$ cat config.mk
export PLATFORM = asap7
export DESIGN_NAME = ssd_scan_ctrl
export DESIGN_NICKNAME = d
export VERILOG_FILES = /design/src/rtl/ssd_scan_ctrl.sv
export SDC_FILE = /design/constraint.sdc
export NUM_CORES = 1
export LEC_CHECK = 0
export ABC_AREA = 1
export BUFFER_PORTS_ARGS = -buffer_cell BUFx2_ASAP7_75t_R
export CAP_MARGIN = 25
export CORE_ASPECT_RATIO = 0.8
export CORE_UTILIZATION = 40
export CORNER = BC
export CTS_CLUSTER_DIAMETER = 50
export DETAILED_ROUTE_END_ITERATION = 7
export HOLD_SLACK_MARGIN = 15.0
export SYNTH_ARGS = -nofsm -noshare
export SYNTH_HDL_FRONTEND = slang
export SYNTH_SLANG_ARGS = --single-unit
$ cat constraint.sdc
# times in ps, capacitances in fF
create_clock -name i_clk -period 420 [get_ports i_clk]
set_clock_uncertainty 10 [all_clocks]
set_input_delay 42 -clock i_clk [delete_from_list [all_inputs] [get_ports i_clk]]
set_output_delay 42 -clock i_clk [all_outputs]
set_load 2 [all_outputs]
$ cat src/rtl/ssd_scan_ctrl.sv
// Time-multiplexed seven-segment scanner with per-digit enable/dp/blink, PWM dimming and
// a pending/active digit buffer that swaps only on frame boundaries.
module ssd_scan_ctrl #(
  parameter int unsigned NUM_DIGITS   = 8,
  parameter int unsigned SCAN_LOG2    = 18,
  parameter int unsigned DIM_BITS     = 3,
  parameter int unsigned BLINK_FRAMES = 48
) (
  input  logic                    i_clk,
  input  logic                    i_rst_n,
  input  logic [4*NUM_DIGITS-1:0] i_digits,
  input  logic [NUM_DIGITS-1:0]   i_digit_en,
  input  logic [NUM_DIGITS-1:0]   i_dp_in,
  input  logic [NUM_DIGITS-1:0]   i_blink_en,
  input  logic [DIM_BITS-1:0]     i_brightness,
  input  logic                    i_load,
  output logic                    o_load_pending,
  output logic [NUM_DIGITS-1:0]   o_an,
  output logic [6:0]              o_cathodes,
  output logic                    o_dp,
  output logic                    o_frame_done
);

  localparam int unsigned IdxW   = $clog2(NUM_DIGITS);
  localparam int unsigned BlinkW = $clog2(BLINK_FRAMES + 1);
  localparam logic [IdxW-1:0]   LastIdx   = IdxW'(NUM_DIGITS - 1);
  localparam logic [BlinkW-1:0] LastBlink = BlinkW'(BLINK_FRAMES - 1);

  logic [SCAN_LOG2-1:0]    r_slot;
  logic [IdxW-1:0]         r_idx;
  logic [BlinkW-1:0]       r_blink_cnt;
  logic                    r_blink_off;
  logic [4*NUM_DIGITS-1:0] r_pend_digits, r_act_digits;
  logic [NUM_DIGITS-1:0]   r_pend_en, r_act_en;
  logic [NUM_DIGITS-1:0]   r_pend_dp, r_act_dp;
  logic [NUM_DIGITS-1:0]   r_pend_blink, r_act_blink;
  logic                    r_load_pending;
  logic [NUM_DIGITS-1:0]   r_an;
  logic [6:0]              r_cathodes;
  logic                    r_dp;
  logic                    r_frame_done;

  logic                    w_slot_wrap;
  logic                    w_frame_wrap;
  logic [DIM_BITS-1:0]     w_phase;
  logic                    w_lit;
  logic [3:0]              w_digit;
  logic [NUM_DIGITS-1:0]   w_an_onecold;

  function automatic logic [6:0] hex7(input logic [3:0] v);
    case (v)
      4'h0:    hex7 = 7'b0000001;
      4'h1:    hex7 = 7'b1001111;
      4'h2:    hex7 = 7'b0010010;
      4'h3:    hex7 = 7'b0000110;
      4'h4:    hex7 = 7'b1001100;
      4'h5:    hex7 = 7'b0100100;
      4'h6:    hex7 = 7'b0100000;
      4'h7:    hex7 = 7'b0001111;
      4'h8:    hex7 = 7'b0000000;
      4'h9:    hex7 = 7'b0000100;
      4'hA:    hex7 = 7'b0001000;
      4'hB:    hex7 = 7'b1100000;
      4'hC:    hex7 = 7'b0110001;
      4'hD:    hex7 = 7'b1000010;
      4'hE:    hex7 = 7'b0110000;
      default: hex7 = 7'b0111000;
    endcase
  endfunction

  always_comb begin
    w_slot_wrap  = &r_slot;
    w_frame_wrap = w_slot_wrap && (r_idx == LastIdx);
    w_phase      = r_slot[SCAN_LOG2-1 -: DIM_BITS];
    w_digit      = r_act_digits[{r_idx, 2'b00} +: 4];
    w_an_onecold = ~(NUM_DIGITS'(1) << r_idx);
    // Brightness is taken live; only the digit content is double-buffered.
    w_lit        = (w_phase <= i_brightness) && r_act_en[r_idx] &&
                   !(r_act_blink[r_idx] && r_blink_off);
  end

  always_ff @(posedge i_clk) begin
    if (!i_rst_n) begin
      r_slot         <= '0;
      r_idx          <= '0;
      r_blink_cnt    <= '0;
      r_blink_off    <= 1'b0;
      r_pend_digits  <= '0;
      r_pend_en      <= '0;
      r_pend_dp      <= '0;
      r_pend_blink   <= '0;
      r_act_digits   <= '0;
      r_act_en       <= '0;
      r_act_dp       <= '0;
      r_act_blink    <= '0;
      r_load_pending <= 1'b0;
      r_an           <= '1;
      r_cathodes     <= '1;
      r_dp           <= 1'b1;
      r_frame_done   <= 1'b0;
    end else begin
      r_slot       <= r_slot + 1'b1;
      r_frame_done <= w_frame_wrap;
      if (w_slot_wrap) begin
        r_idx <= (r_idx == LastIdx) ? '0 : r_idx + 1'b1;
      end

      if (i_load) begin
        r_pend_digits <= i_digits;
        r_pend_en     <= i_digit_en;
        r_pend_dp     <= i_dp_in;
        r_pend_blink  <= i_blink_en;
      end

      if (w_frame_wrap) begin
        // A load coincident with the wrap bypasses pending and is shown at once.
        if (i_load) begin
          r_act_digits <= i_digits;
          r_act_en     <= i_digit_en;
          r_act_dp     <= i_dp_in;
          r_act_blink  <= i_blink_en;
        end else begin
          r_act_digits <= r_pend_digits;
          r_act_en     <= r_pend_en;
          r_act_dp     <= r_pend_dp;
          r_act_blink  <= r_pend_blink;
        end
        r_load_pending <= 1'b0;
        if (r_blink_cnt == LastBlink) begin
          r_blink_cnt <= '0;
          r_blink_off <= ~r_blink_off;
        end else begin
          r_blink_cnt <= r_blink_cnt + 1'b1;
        end
      end else if (i_load) begin
        r_load_pending <= 1'b1;
      end

      if (w_lit) begin
        r_an       <= w_an_onecold;
        r_cathodes <= hex7(w_digit);
        r_dp       <= ~r_act_dp[r_idx];
      end else begin
        r_an       <= '1;
        r_cathodes <= '1;
        r_dp       <= 1'b1;
      end
    end
  end

  assign o_load_pending = r_load_pending;
  assign o_an           = r_an;
  assign o_cathodes     = r_cathodes;
  assign o_dp           = r_dp;
  assign o_frame_done   = r_frame_done;

endmodule

After elaboration in Yosys (flattened, before gate mapping)
Memory sizes are Yosys's and may differ from the RTL's. A register that Yosys moved wholly into a read port is not among the register bits.
Index checks and enable logic that the tools add are counted.

operators by class
  order comparisons = 2
  equality and inequality tests = 2
  bitwise gates (word level) = 4
  add/subtract/negate cells = 3
  reductions and logical operators = 10
  mux-type cells = 12
  shift operators = 2

operator list
  operator               count
  $mux 32                1
  $shiftx 32x6->4        1
  $mux 8                 3
  $add 18x1->18 const B  1
  $reduce_and 18->1      1
  $bmux 1 s3             3
  $not 8->8              1
  $shl 1x3->8 const A    1
  $add 6x1->6 const B    1
  $eq 6x6->1 const B     1
  $mux 6                 1
  $logic_and 1x1->1      4
  $lt 3x4->1 const B     1
  $reduce_and 2->1       2
  $add 3x1->3 const B    1
  $eq 3x3->1 const B     1
  $le 3x3->1             1
  $mux 1                 3
  $mux 3                 1
  $not 1->1              3
  $logic_not 1->1        2
  $reduce_or 2->1        1

storage, ports and cells
  bits in read-only memories = 112
  input bits = 62
  output and inout port bits = 18
  flip-flop bits (word level) = 151
  logic and storage cells = 52
  memories kept = 1

memories
  name             words  bits a word  read ports  clocked after Yosys merged registers in  write ports  RTL line  text
  (no name shown)  16     7            1           1                                        0            51        case (v)

Longest topological paths before layout
Gate-level depths: netlist of run 1.

  depth after elaboration = 7
  gate-level depth with buffers = 13
  depth with buffers taken out = 10

Worst setup path before layout of run 1
OpenSTA, ideal clock, no wires.

  kind = register to register
  from = register r_slot[0]
  to = register r_act_blink[0]
  path buffers = 3
  data arrival time = 208.7 ps
  cell stages (with the launch flop) = 11
  slack = 187.4 ps
  library setup time = 13.9 ps
  cell sequence = DFFHQNx1 -> NOR2x2 -> NAND2x2 -> NOR2x2 -> NAND3x2 -> NOR2x2 -> AO21x1 -> BUFx6f -> BUFx12f -> BUFx12f -> OAI22x1

on the way
  longest elaborated chain between the ends = 2

ends and longest elaborated chain
  element                   RTL line  text
  start: declaration        29        logic [SCAN_LOG2-1:0] r_slot;
  start signal: assignment  102       r_slot <= r_slot + 1'b1;
  $reduce_and 18->1         72        w_slot_wrap = &r_slot;
  $logic_and 1x1->1         73        w_frame_wrap = w_slot_wrap && (r_idx == LastIdx);
  end signal: assignment    121       r_act_blink <= i_blink_en;
  end signal: assignment    126       r_act_blink <= r_pend_blink;
  end: declaration          36        logic [NUM_DIGITS-1:0] r_pend_blink, r_act_blink;

Every way passes these cells.
A chain may end at the register's enable or synchronous reset.

Final worst setup path of run 1
  from = register r_idx[1]
  to = register r_cathodes[5], in the netlist o_cathodes[5]

on the way
  longest elaborated chain between the ends = 7
  elaborated cells between the ends (all ways) = 11

ends and longest elaborated chain
  element                       RTL line  text
  start: declaration            30        logic [IdxW-1:0] r_idx;
  start signal: assignment      105       r_idx <= (r_idx == LastIdx) ? '0 : r_idx + 1'b1;
  $bmux 1 s3                    79        !(r_act_blink[r_idx] && r_blink_off);
  $mux 1 (not written as such)  79
  $logic_and 1x1->1             79
  $logic_not 1->1               79
  $logic_and 1x1->1             78        w_lit = (w_phase <= i_brightness) && r_act_en[r_idx] &&
  $reduce_and 2->1 (no line)    n/a
  $logic_not 1->1 (no line)     n/a
  end: declaration              39        logic [6:0] r_cathodes;

Parallel ways exist; a longest one is shown, timed or not. The select of a mux whose other input is x is not followed.

==> results of run 1 <==
-- per-layer routing --
layer  up-vias  wire [um]
M1        2880          -
M7           -          0
M5           0         60
M4          64         81
M2        3584        815
M6           0          0
M3         202        864
-- sequential cells by signal (all words and copies together) (netlist names), 3 cells and up --
signal         count
r_act_blink        8
r_pend_digits     32
r_pend_dp          8
r_idx              3
r_act_dp           8
o_cathodes         7
r_act_digits      32
r_slot            18
o_an               8
r_pend_en          8
r_act_en           8
r_pend_blink       8
r_blink_cnt        6
-- cell families (layout without fill, tap and decap cells) --
| group | Yosys count | count (layout) |
|---|---|---|
| compound gates | 219 | 219 |
| flops | 158 | 158 |
| simple gates | 264 | 264 |
| buf+inv | 133 | 322 |
-- stage by stage --
stage	power, mW	std cells	hold WS [ps]	area, um^2	worst slack, ps
final	1.29	1069	18.4	124	92.9
after global routing	1.32	1069	17.1	124	81.5
after CTS	1.30	1069	17.6	124	96.9
after detailed placement	0.695	925	24.3	110	98.3
after global placement	0.695	925	24.1	110	99.9
after floorplan	0.676	774	22.9	104	187
-- power groups by stage --
stage          clock [mW]  sequential (mW)  combinational [mW]
6_report            0.591            0.587               0.112
5_1_grt             0.614            0.587               0.118
4_1_cts             0.598            0.588               0.113
3_5_place_dp            0            0.605              0.0899
3_3_place_gp            0            0.605              0.0901
2_1_floorplan           0            0.605              0.0720
-- worst register-to-register path: stages (launching register included) --
cell      delay (ps)
DFFHQNx1          60
BUFx3             34
INVx2             36
NAND2x1           41
OAI22x1           17
NOR2x1            12
NOR3x1            10
OAI21x1           45
INVx1             32
NAND3x1           19
-- timing repair --
item                                    in CTS  in global routing
setup buffers                                0                  0
endpoints found under the setup margin       0                  0
endpoints found under the hold margin      127                  0
hold buffers                               113                  0
resized for setup                            0                  0
-- path summary, 6_finish.rpt --
kind / end / slack (ps) / from / depth (start not counted)
worst min-delay path: r_slot[3] / 18 / i_rst_n / 3
worst max register to register: o_cathodes[5] / 93 / r_idx[1] / 9
worst min register to register: r_act_digits[10] / 25 / r_act_digits[10] / 1
worst max-delay path: o_cathodes[5] / 93 / r_idx[1] / 9
-- layout by cell type, fill, tap and decap left out, drive strengths merged --
cell,instances
AND4,1
NAND2,56
BUF,230
AOI22,5
OA21,12
DFFHQN,158
AOI21,36
AOI211,1
NOR2,162
AO22,1
OA211,1
OR3,9
NAND3,4
NOR3,3
OA22,5
OR2,6
OAI22,62
AND3,17
AND2,6
AO21,72
OAI21,24
INV,92
-- area by class of cell --
cell class	count	area share [%]
multi-input cells	483	40.2
well taps	106	2.49
clock inverters	5	0.329
flip-flops and latches	158	37.1
repair buffers	204	12.3
clock buffers	26	4.40
inverters	87	3.14
==> impl_metrics.csv, run 1 <==
group,metric,value,unit
timing,finalSetupViolCount,0,
flow_run,drv_cap,0,
grt,grtUsagem4,2.10,%
synth,synth_compound_gate_area_share,24.4,%
grt,grt_pass1_vias,6563,
synth,netlist-cell-type-count,32,
timing,fin_tns_setup,0,ps
critical_path,slowest_stage,"DFFHQNx1",
routing,vias,6730,
pwr,pwr-share-seq,45.5,%
timing,timing.final.crit_share,77.9,%
timing,fmax,3.06,GHz
place,hpwl,1250,um
routing,drt_wl_total,1820,um
pwr,combPwrFrac,8.7,%
synth,synth_area_leaders,"DFFHQNx1 (44%), NOR2x1 (13%), OAI22x1 (8.7%)",
synth,syn_area,104,um^2
timing,tightestPinTransition,195,ps
place,routabilityCongestion,0.533,
layout,nFillCells,1315,
pwr,power.switching,0.287,mW
cts,cts_tree,"built",
pwr,p_int,1.00,mW
grt,use_m2,16.3,%
synth,yosys_warnings,1,
grt,grt_usage,7.04,%
routing,vias_per_cell,6.30,
place,place.port_buffers,79,
grt,grt_overflow,0,
critical_path,worstSetupPathType,"reg2reg",
synth,async_reset_ff_share,0,%
cts,cts_made_buffers,17,
critical_path,cp.arrival,366,ps
outcome,status,"complete, no violations",
routing,drc,0,
pwr,leakagePower,73.0,nW
routing,wl_per_cell,1.70,um
layout,area_growth,18.8,%
synth,ys_seq_area_share,44.1,%
synth,synth_area_per_cell,0.135,um^2
critical_path,critPathTopFamily,"buffers and inverters",
critical_path,path_cells,"BUFx3 -> INVx2 -> NAND2x1 -> OAI22x1 -> NOR2x1 -> NOR3x1 -> OAI21x1 -> INVx1 -> NAND3x1",
critical_path,path_buf_inv,3,
cts,clk_pin_slew,13,ps
floorplan,rows,53,
critical_path,worstSetupStartpointType,"flop",
pwr,pwr-share-clk,45.8,%
layout,drive_gt1_share,29.3,%
synth,synthAdderAreaFrac,0,%
cts,h-tree-depth,4,
critical_path,cp_max_fo,15,
synth,synth_most_common_cell,"DFFHQNx1",
synth,synth_fp_nets,836,
synth,synth-simple-area-share,23.4,%
cts,clockRootBuffer,"BUFx4",
layout,final_nets,1013,
synth,yosys.area.top_type,"DFFHQNx1",
pwr,swShare,22.2,%
cts,clock_sink_count,158,
cts,clock_latency,62,ps
floorplan,initial_utilization,40.5,%
pwr,peakVddDrop,3.90,mV
worst_hold_path,hp-class,"in2reg",
routing,drt_pass1_iterations,4,
grt,grt-busiest-layer,"M2",
synth,synthTopCellsByCount,"DFFHQNx1 (158), NOR2x1 (157), INVx1 (84)",
synth,yosys_most_used_dff,"DFFHQNx1",
synth,synth_xor_area_share,0,%
layout,seqCellArea,46.1,um^2
synth,yosys.area.top_type_share,44.1,%
timing,fin_crit,327,ps
critical_path,crit_path_end_kind,"flop",
layout,post-route-util,48.1,%
grt,gr-usage-m3,13.8,%
floorplan,fp.dieH,16.5,um
grt,grt_max_degree,65,
routing,ant_nets,0,
floorplan,core-area,258,um^2
layout,multi_input_comb_area,49.9,um^2
critical_path,cp.required,459,ps
synth,synthCells,774,
timing,rsz0062_at_grt,"no",
floorplan,boundaryPins,80,
floorplan,dieArea,330,um^2
synth,synth_comb_area_leader,"compound AO/OA/AOI/OAI gates",
pwr,power_per_cell_area,10400,mW/mm^2
critical_path,max_stage_delay,60,ps
floorplan,fp.dieW,20.1,um
timing,relSlewSlack,39.0,%
synth,synth_seq_cells,158,
timing,maxSlewViolCount,0,
layout,antenna_cells,0,
timing,hold_violations,0,
routing,first_iter_violations,151,
cts,cts_max_path_buffers,2,
grt,grt_pass1_wl,3010,um
Note: power is estimated with default switching activity, not from simulation.
==> run 2, diff against run 1 <==
==> constraint.sdc (replaced) <==
# times in ps, capacitances in fF
create_clock -name i_clk -period 340 [get_ports i_clk]
set_clock_uncertainty 10 [all_clocks]
set_input_delay 34 -clock i_clk [delete_from_list [all_inputs] [get_ports i_clk]]
set_output_delay 34 -clock i_clk [all_outputs]
set_load 2 [all_outputs]
==> run 2 against run 1 <==
  * First-iteration DRC count grew 6.0%
  * Clock-buffer cell count shrank 2
  * Final cell count grew 5.8%
  * Sequential share of layout area shrank 1.4 points
  * Routed wire length grew 1.9%
  * Non-clock buffer count grew 61
  * Final area grew 3.9%
  * Combinational power grew 37%
  * Critical path depth shrank 1
  * Clock power grew 29%
  * Global-route usage grew 0.23 points
==> impl_metrics.csv, run 2 (same netlist as run 1, synthesis figures left out) <==
group,metric,value,unit
cts,cts_tree,"built",
pwr,leakagePower,76.4,nW
critical_path,slowest_stage,"DFFHQNx1",
layout,drive_gt1_share,33.6,%
layout,post-route-util,50.0,%
layout,top_regs,"r_act_digits: 32 flops, r_pend_digits: 32 flops, r_slot: 18 flops",
routing,drt_wl_total,1860,um
floorplan,rows,53,
cts,clock_latency,64,ps
routing,wl_m2,822,um
floorplan,dieArea,330,um^2
layout,fin_area,129,um^2
critical_path,worstSetupPathType,"reg2reg",
cts,clockRootBuffer,"BUFx4",
floorplan,initial_utilization,40.5,%
cts,ctsResizeCount,0,
floorplan,core-area,258,um^2
critical_path,cp.required,380,ps
layout,final_nets,1074,
timing,tightestPinTransition,149,ps
worst_hold_path,hp-class,"in2reg",
cts,cts_setup_buffers,0,
critical_path,crit_path_end_kind,"flop",
floorplan,fp.dieH,16.5,um
grt,grt_pass1_vias,6936,
cts,h-tree-depth,4,
timing,rsz0062_at_grt,"no",
routing,drc,0,
routing,drt_pass1_iterations,4,
routing,dr_wl_m4,88,um
floorplan,boundaryPins,80,
grt,grt_max_degree,65,
flow_run,drv_cap,0,
floorplan,fp.dieW,20.1,um
routing,vias,6987,
routing,wl_per_cell,1.64,um
timing,hold_violations,0,
layout,nFillCells,1362,
timing,fin_crit,302,ps
place,place.port_buffers,79,
grt,grt_pass1_wl,3110,um
timing,finalSetupViolCount,0,
place,placed_cell_area,110,um^2
timing,timing.final.crit_share,88.9,%
cts,clock_sink_count,158,
timing,fmax,3.31,GHz
critical_path,max_stage_delay,75,ps
routing,ant_nets,0,
routing,dr_wl_m3,880,um
timing,relSlewSlack,53.3,%
critical_path,path_cells,"BUFx3 -> NOR2x1 -> OAI21x1 -> AOI21x1 -> NOR3x1 -> OAI21x1 -> INVx1 -> NAND3x1",
pwr,power_per_cell_area,12700,mW/mm^2
critical_path,critPathTopFamily,"flip-flops",
grt,grt_usage,7.27,%
critical_path,critPathMostFrequentCell,"OAI21x1",
critical_path,worstSetupStartpointType,"flop",
cts,cts_made_buffers,17,
layout,final_cell_mix,"BUFx2 (252), DFFHQNx1 (158), NOR2x1 (157), INVx1 (82), AO21x1 (71)",
timing,fin_tns_setup,0,ps
routing,vias_per_cell,6.18,
layout,antenna_cells,0,
cts,clk_pin_slew,15,ps
pwr,peakVddDrop,3.91,mV
layout,area_growth,23.4,%
place,routabilityCongestion,0.528,
cts,ctsHoldBuffers,172,
critical_path,path_buf_inv,2,
critical_path,cp_max_fo,21,
cts,cts_max_path_buffers,2,
timing,maxSlewViolCount,0,
place,hpwl,1250,um
critical_path,cp.arrival,342,ps
timing,holdWs,22.0,ps
grt,grt_overflow,0,
layout,final_common_cell,"BUFx2",
routing,first_iter_violations,160,
outcome,status,"complete, no violations",
run 2: cell types whose count changed in the layout (fill, tap and decap cells not counted):
cell	delta
BUFx2	+59
BUFx4f	-4
INVx5	+3
BUFx12	+2
BUFx6f	+2
run 2: routing by layer:
layer / track usage, % / share of wire, % / up-vias
M7: 0 / 0 / -
M6: 0 / 0 / 0
M5: 2.39 / 3.5 / 0
M4: 2.26 / 4.7 / 66
M3: 14.2 / 47 / 186
M2: 16.8 / 44 / 3732
M1: - / - / 3003
run 2: path summary, 6_finish.rpt:
path	to	cells past startpoint	slack, ps	from
setup reg to reg	o_cathodes[5]	8	38	r_idx[0]
hold / removal	r_act_digits[9]	7	22	i_digits[9]
hold reg to reg	r_act_digits[2]	1	24	r_act_digits[2]
setup / recovery	o_cathodes[5]	8	38	r_idx[0]
run 2: tightest hold or removal path, delay by kind of cell:
family | cells | cell delay [ps]
compound gates | 2 | 20
buf+inv | 4 | 46
simple gates | 1 | 6
run 2: final cells by class:
| class | instances | area [um^2] | area share (%) |
|---|---|---|---|
| Clock buffer | 24 | 5.45 | 4.23 |
| Timing Repair Buffer | 265 | 19.9 | 15.4 |
| Multi-Input combinational cell | 483 | 49.9 | 38.7 |
| Clock inverter | 8 | 0.714 | 0.554 |
| Tap cell | 106 | 3.09 | 2.40 |
| Inverter | 87 | 3.89 | 3.02 |
| Sequential cell | 158 | 46.1 | 35.7 |
run 2: through the flow:
stage | total power, mW | setup slack (ps) | instances
after floorplan | 0.836 | 107 | 774
after global routing | 1.68 | 28.0 | 1131
final | 1.64 | 37.7 | 1131
after global placement | 0.858 | 46.0 | 927
after detailed placement | 0.858 | 43.0 | 927
after CTS | 1.65 | 45.1 | 1131
run 2: power breakdown:
| part | total [mW] | switching [mW] | internal (mW) |
|---|---|---|---|
| registers | 0.725 | 0.00598 | 0.719 |
| logic | 0.153 | 0.0757 | 0.0777 |
| clock network | 0.763 | 0.291 | 0.472 |
==> run 3, diff against run 2 <==
--- a/config.mk
+++ b/config.mk
@@ -9,11 +9,12 @@
 export BUFFER_PORTS_ARGS = -buffer_cell BUFx2_ASAP7_75t_R
 export CAP_MARGIN = 25
 export CORE_ASPECT_RATIO = 0.8
-export CORE_UTILIZATION = 40
+export CORE_UTILIZATION = 45
 export CORNER = BC
 export CTS_CLUSTER_DIAMETER = 50
 export DETAILED_ROUTE_END_ITERATION = 7
 export HOLD_SLACK_MARGIN = 15.0
+export PLACE_DENSITY = 0.65
 export SYNTH_ARGS = -nofsm -noshare
 export SYNTH_HDL_FRONTEND = slang
 export SYNTH_SLANG_ARGS = --single-unit
==> run 3 against run 2 <==
  * Via count rose by 0.76%
  * Fmax rose by 6.0%
  * Hold slack improved by 0.93 ps
  * Highest routed layer unchanged
  * Die area fell by 9.9%
  * First-iteration DRC count fell by 9.4%
  * Global-route usage rose by 0.68 points
  * Largest power group is now sequential cells
==> impl_metrics.csv, run 3 (same netlist as run 1, synthesis figures left out) <==
group,metric,value,unit
outcome,status,"complete, no violations",
layout,final_common_cell,"BUFx2",
layout,area_growth,22.9,%
critical_path,worstSetupStartpointType,"flop",
critical_path,cp_max_fo,15,
routing,wl_m2,772,um
critical_path,path_buf_inv,2,
worst_hold_path,worstHoldEndpoint,"r_act_digits[26]",
timing,maxSlewViolCount,0,
routing,dr_wl_m4,97,um
layout,drive_gt1_share,33.7,%
routing,dr_wl_m3,939,um
routing,vias,7040,
cts,ctsResizeCount,0,
timing,tightestPinTransition,129,ps
routing,ant_nets,0,
routing,drc,0,
floorplan,fp.dieW,19.0,um
critical_path,slowest_stage,"DFFHQNx1",
routing,drt_wl_total,1860,um
cts,clk_pin_slew,13,ps
layout,seqCellArea,46.1,um^2
layout,nFillCells,1170,
pwr,leakagePower,75.7,nW
critical_path,r2r_start,"r_idx[1]",
cts,cts_made_buffers,17,
grt,grt_max_degree,56,
timing,rsz0062_at_grt,"no",
layout,final_cell_mix,"BUFx2 (255), DFFHQNx1 (158), NOR2x1 (157), INVx1 (82), AO21x1 (71)",
timing,fmax,3.51,GHz
worst_hold_path,hp-start,"i_digits[26]",
worst_hold_path,hp-class,"in2reg",
timing,setup_ws,54.9,ps
timing,relSlewSlack,59.7,%
place,routabilityCongestion,0.535,
critical_path,worstSetupPathType,"reg2reg",
grt,grt_usage,7.95,%
pwr,power_per_cell_area,12400,mW/mm^2
flow_run,drv_cap,0,
floorplan,fp.dieH,15.6,um
cts,cts_tree,"built",
grt,grt_overflow,0,
critical_path,max_stage_delay,68,ps
timing,fin_crit,285,ps
critical_path,ff2ff_path_depth,8,
routing,first_iter_violations,145,
layout,post-route-util,56.1,%
timing,fin_tns_setup,0,ps
cts,cts_max_path_buffers,2,
floorplan,dieArea,297,um^2
cts,clock_latency,63,ps
routing,drt_pass1_iterations,4,
cts,cts_setup_buffers,0,
critical_path,path_cells,"NAND2x1 -> INVx2 -> AOI22x1 -> AOI21x1 -> NOR2x1 -> OAI21x1 -> INVx1 -> NAND3x1",
routing,vias_per_cell,6.25,
critical_path,cp.arrival,324,ps
floorplan,core-area,229,um^2
floorplan,initial_utilization,45.6,%
grt,grt_pass1_wl,3130,um
pwr,peakVddDrop,4.09,mV
critical_path,cp.required,379,ps
place,place.port_buffers,79,
layout,multi_input_comb_area,49.9,um^2
place,dp_cells,923,
critical_path,crit_path_end_kind,"flop",
layout,instances_no_fill,1127,
cts,clockRootBuffer,"BUFx4",
layout,final_nets,1076,
worst_hold_path,holdPathStages,7,
grt,grt_pass1_vias,7181,
cts,clock_sink_count,158,
timing,hold_violations,0,
critical_path,critPathTopFamily,"simple AND/OR/NAND/NOR gates",
timing,finalSetupViolCount,0,
critical_path,r2r_slack,55,ps
floorplan,boundaryPins,80,
timing,timing.final.crit_share,83.9,%
floorplan,rows,50,
routing,wl_per_cell,1.65,um
layout,top_regs,"r_act_digits: 32 flops, r_pend_digits: 32 flops, r_slot: 18 flops",
layout,antenna_cells,0,
cts,h-tree-depth,4,
critical_path,r2r_end,"o_cathodes[5]",
place,pre_cts_ws,63.1,ps
place,hpwl,1300,um
[run 3: worst max-delay path by stage]
stage	startpoint	end	slack, ps	cells past startpoint
finish	r_idx[1]	o_cathodes[5]	55	8
global route	r_idx[1]	o_cathodes[5]	48	8
CTS	r_idx[1]	o_cathodes[5]	58	8
detailed placement	r_idx[1]	o_cathodes[5]	63	8
global placement	r_idx[0]	o_cathodes[3]	69	10
floorplan	r_slot[0]	r_act_blink[0]	107	10
[run 3: per-stage QoR]
stage	hold slack [ps]	power [mW]	instance area (um^2)
2_1_floorplan	22.9	0.836	104
3_3_place_gp	24.5	0.857	110
3_5_place_dp	24.3	0.858	110
4_1_cts	20.9	1.59	128
5_1_grt	21.4	1.62	128
6_report	23.0	1.59	128
[run 3: worst reg2reg max path: stages, from the launching register on]
cell      delay (ps)
DFFHQNx1          68
NAND2x1           43
INVx2             22
AOI22x1           11
AOI21x1           12
NOR2x1            11
OAI21x1           48
INVx1             28
NAND3x1           20
[run 3: layer usage]
metal	vias to the layer above	track usage, %	part of all wire [%]
M7	-	0	0
M6	0	0	0
M5	0	2.23	2.8
M4	62	2.34	5.2
M3	195	16.7	50
M2	3775	17.3	41
M1	3008	-	-
[run 3: report_power, final]
| group | total, mW | switching [mW] | internal, mW |
|---|---|---|---|
| Sequential | 0.726 | 0.00615 | 0.720 |
| Clock | 0.707 | 0.274 | 0.433 |
| Combinational | 0.154 | 0.0760 | 0.0775 |
| Total | 1.59 | 0.356 | 1.23 |
[run 3: area by class of cell]
| type | instances | share of cell area (%) |
|---|---|---|
| Sequential cell | 158 | 35.9 |
| Multi-Input combinational cell | 483 | 38.8 |
| Timing Repair Buffer | 267 | 15.5 |
| Clock inverter | 6 | 0.375 |
| Clock buffer | 26 | 4.05 |
| Tap cell | 100 | 2.27 |
| Inverter | 87 | 3.03 |
[run 3: what timing repair did]
action,4_1_cts,5_1_grt
hold buffers,172,0
hold endpoints to repair,131,0
setup endpoints to repair,0,0
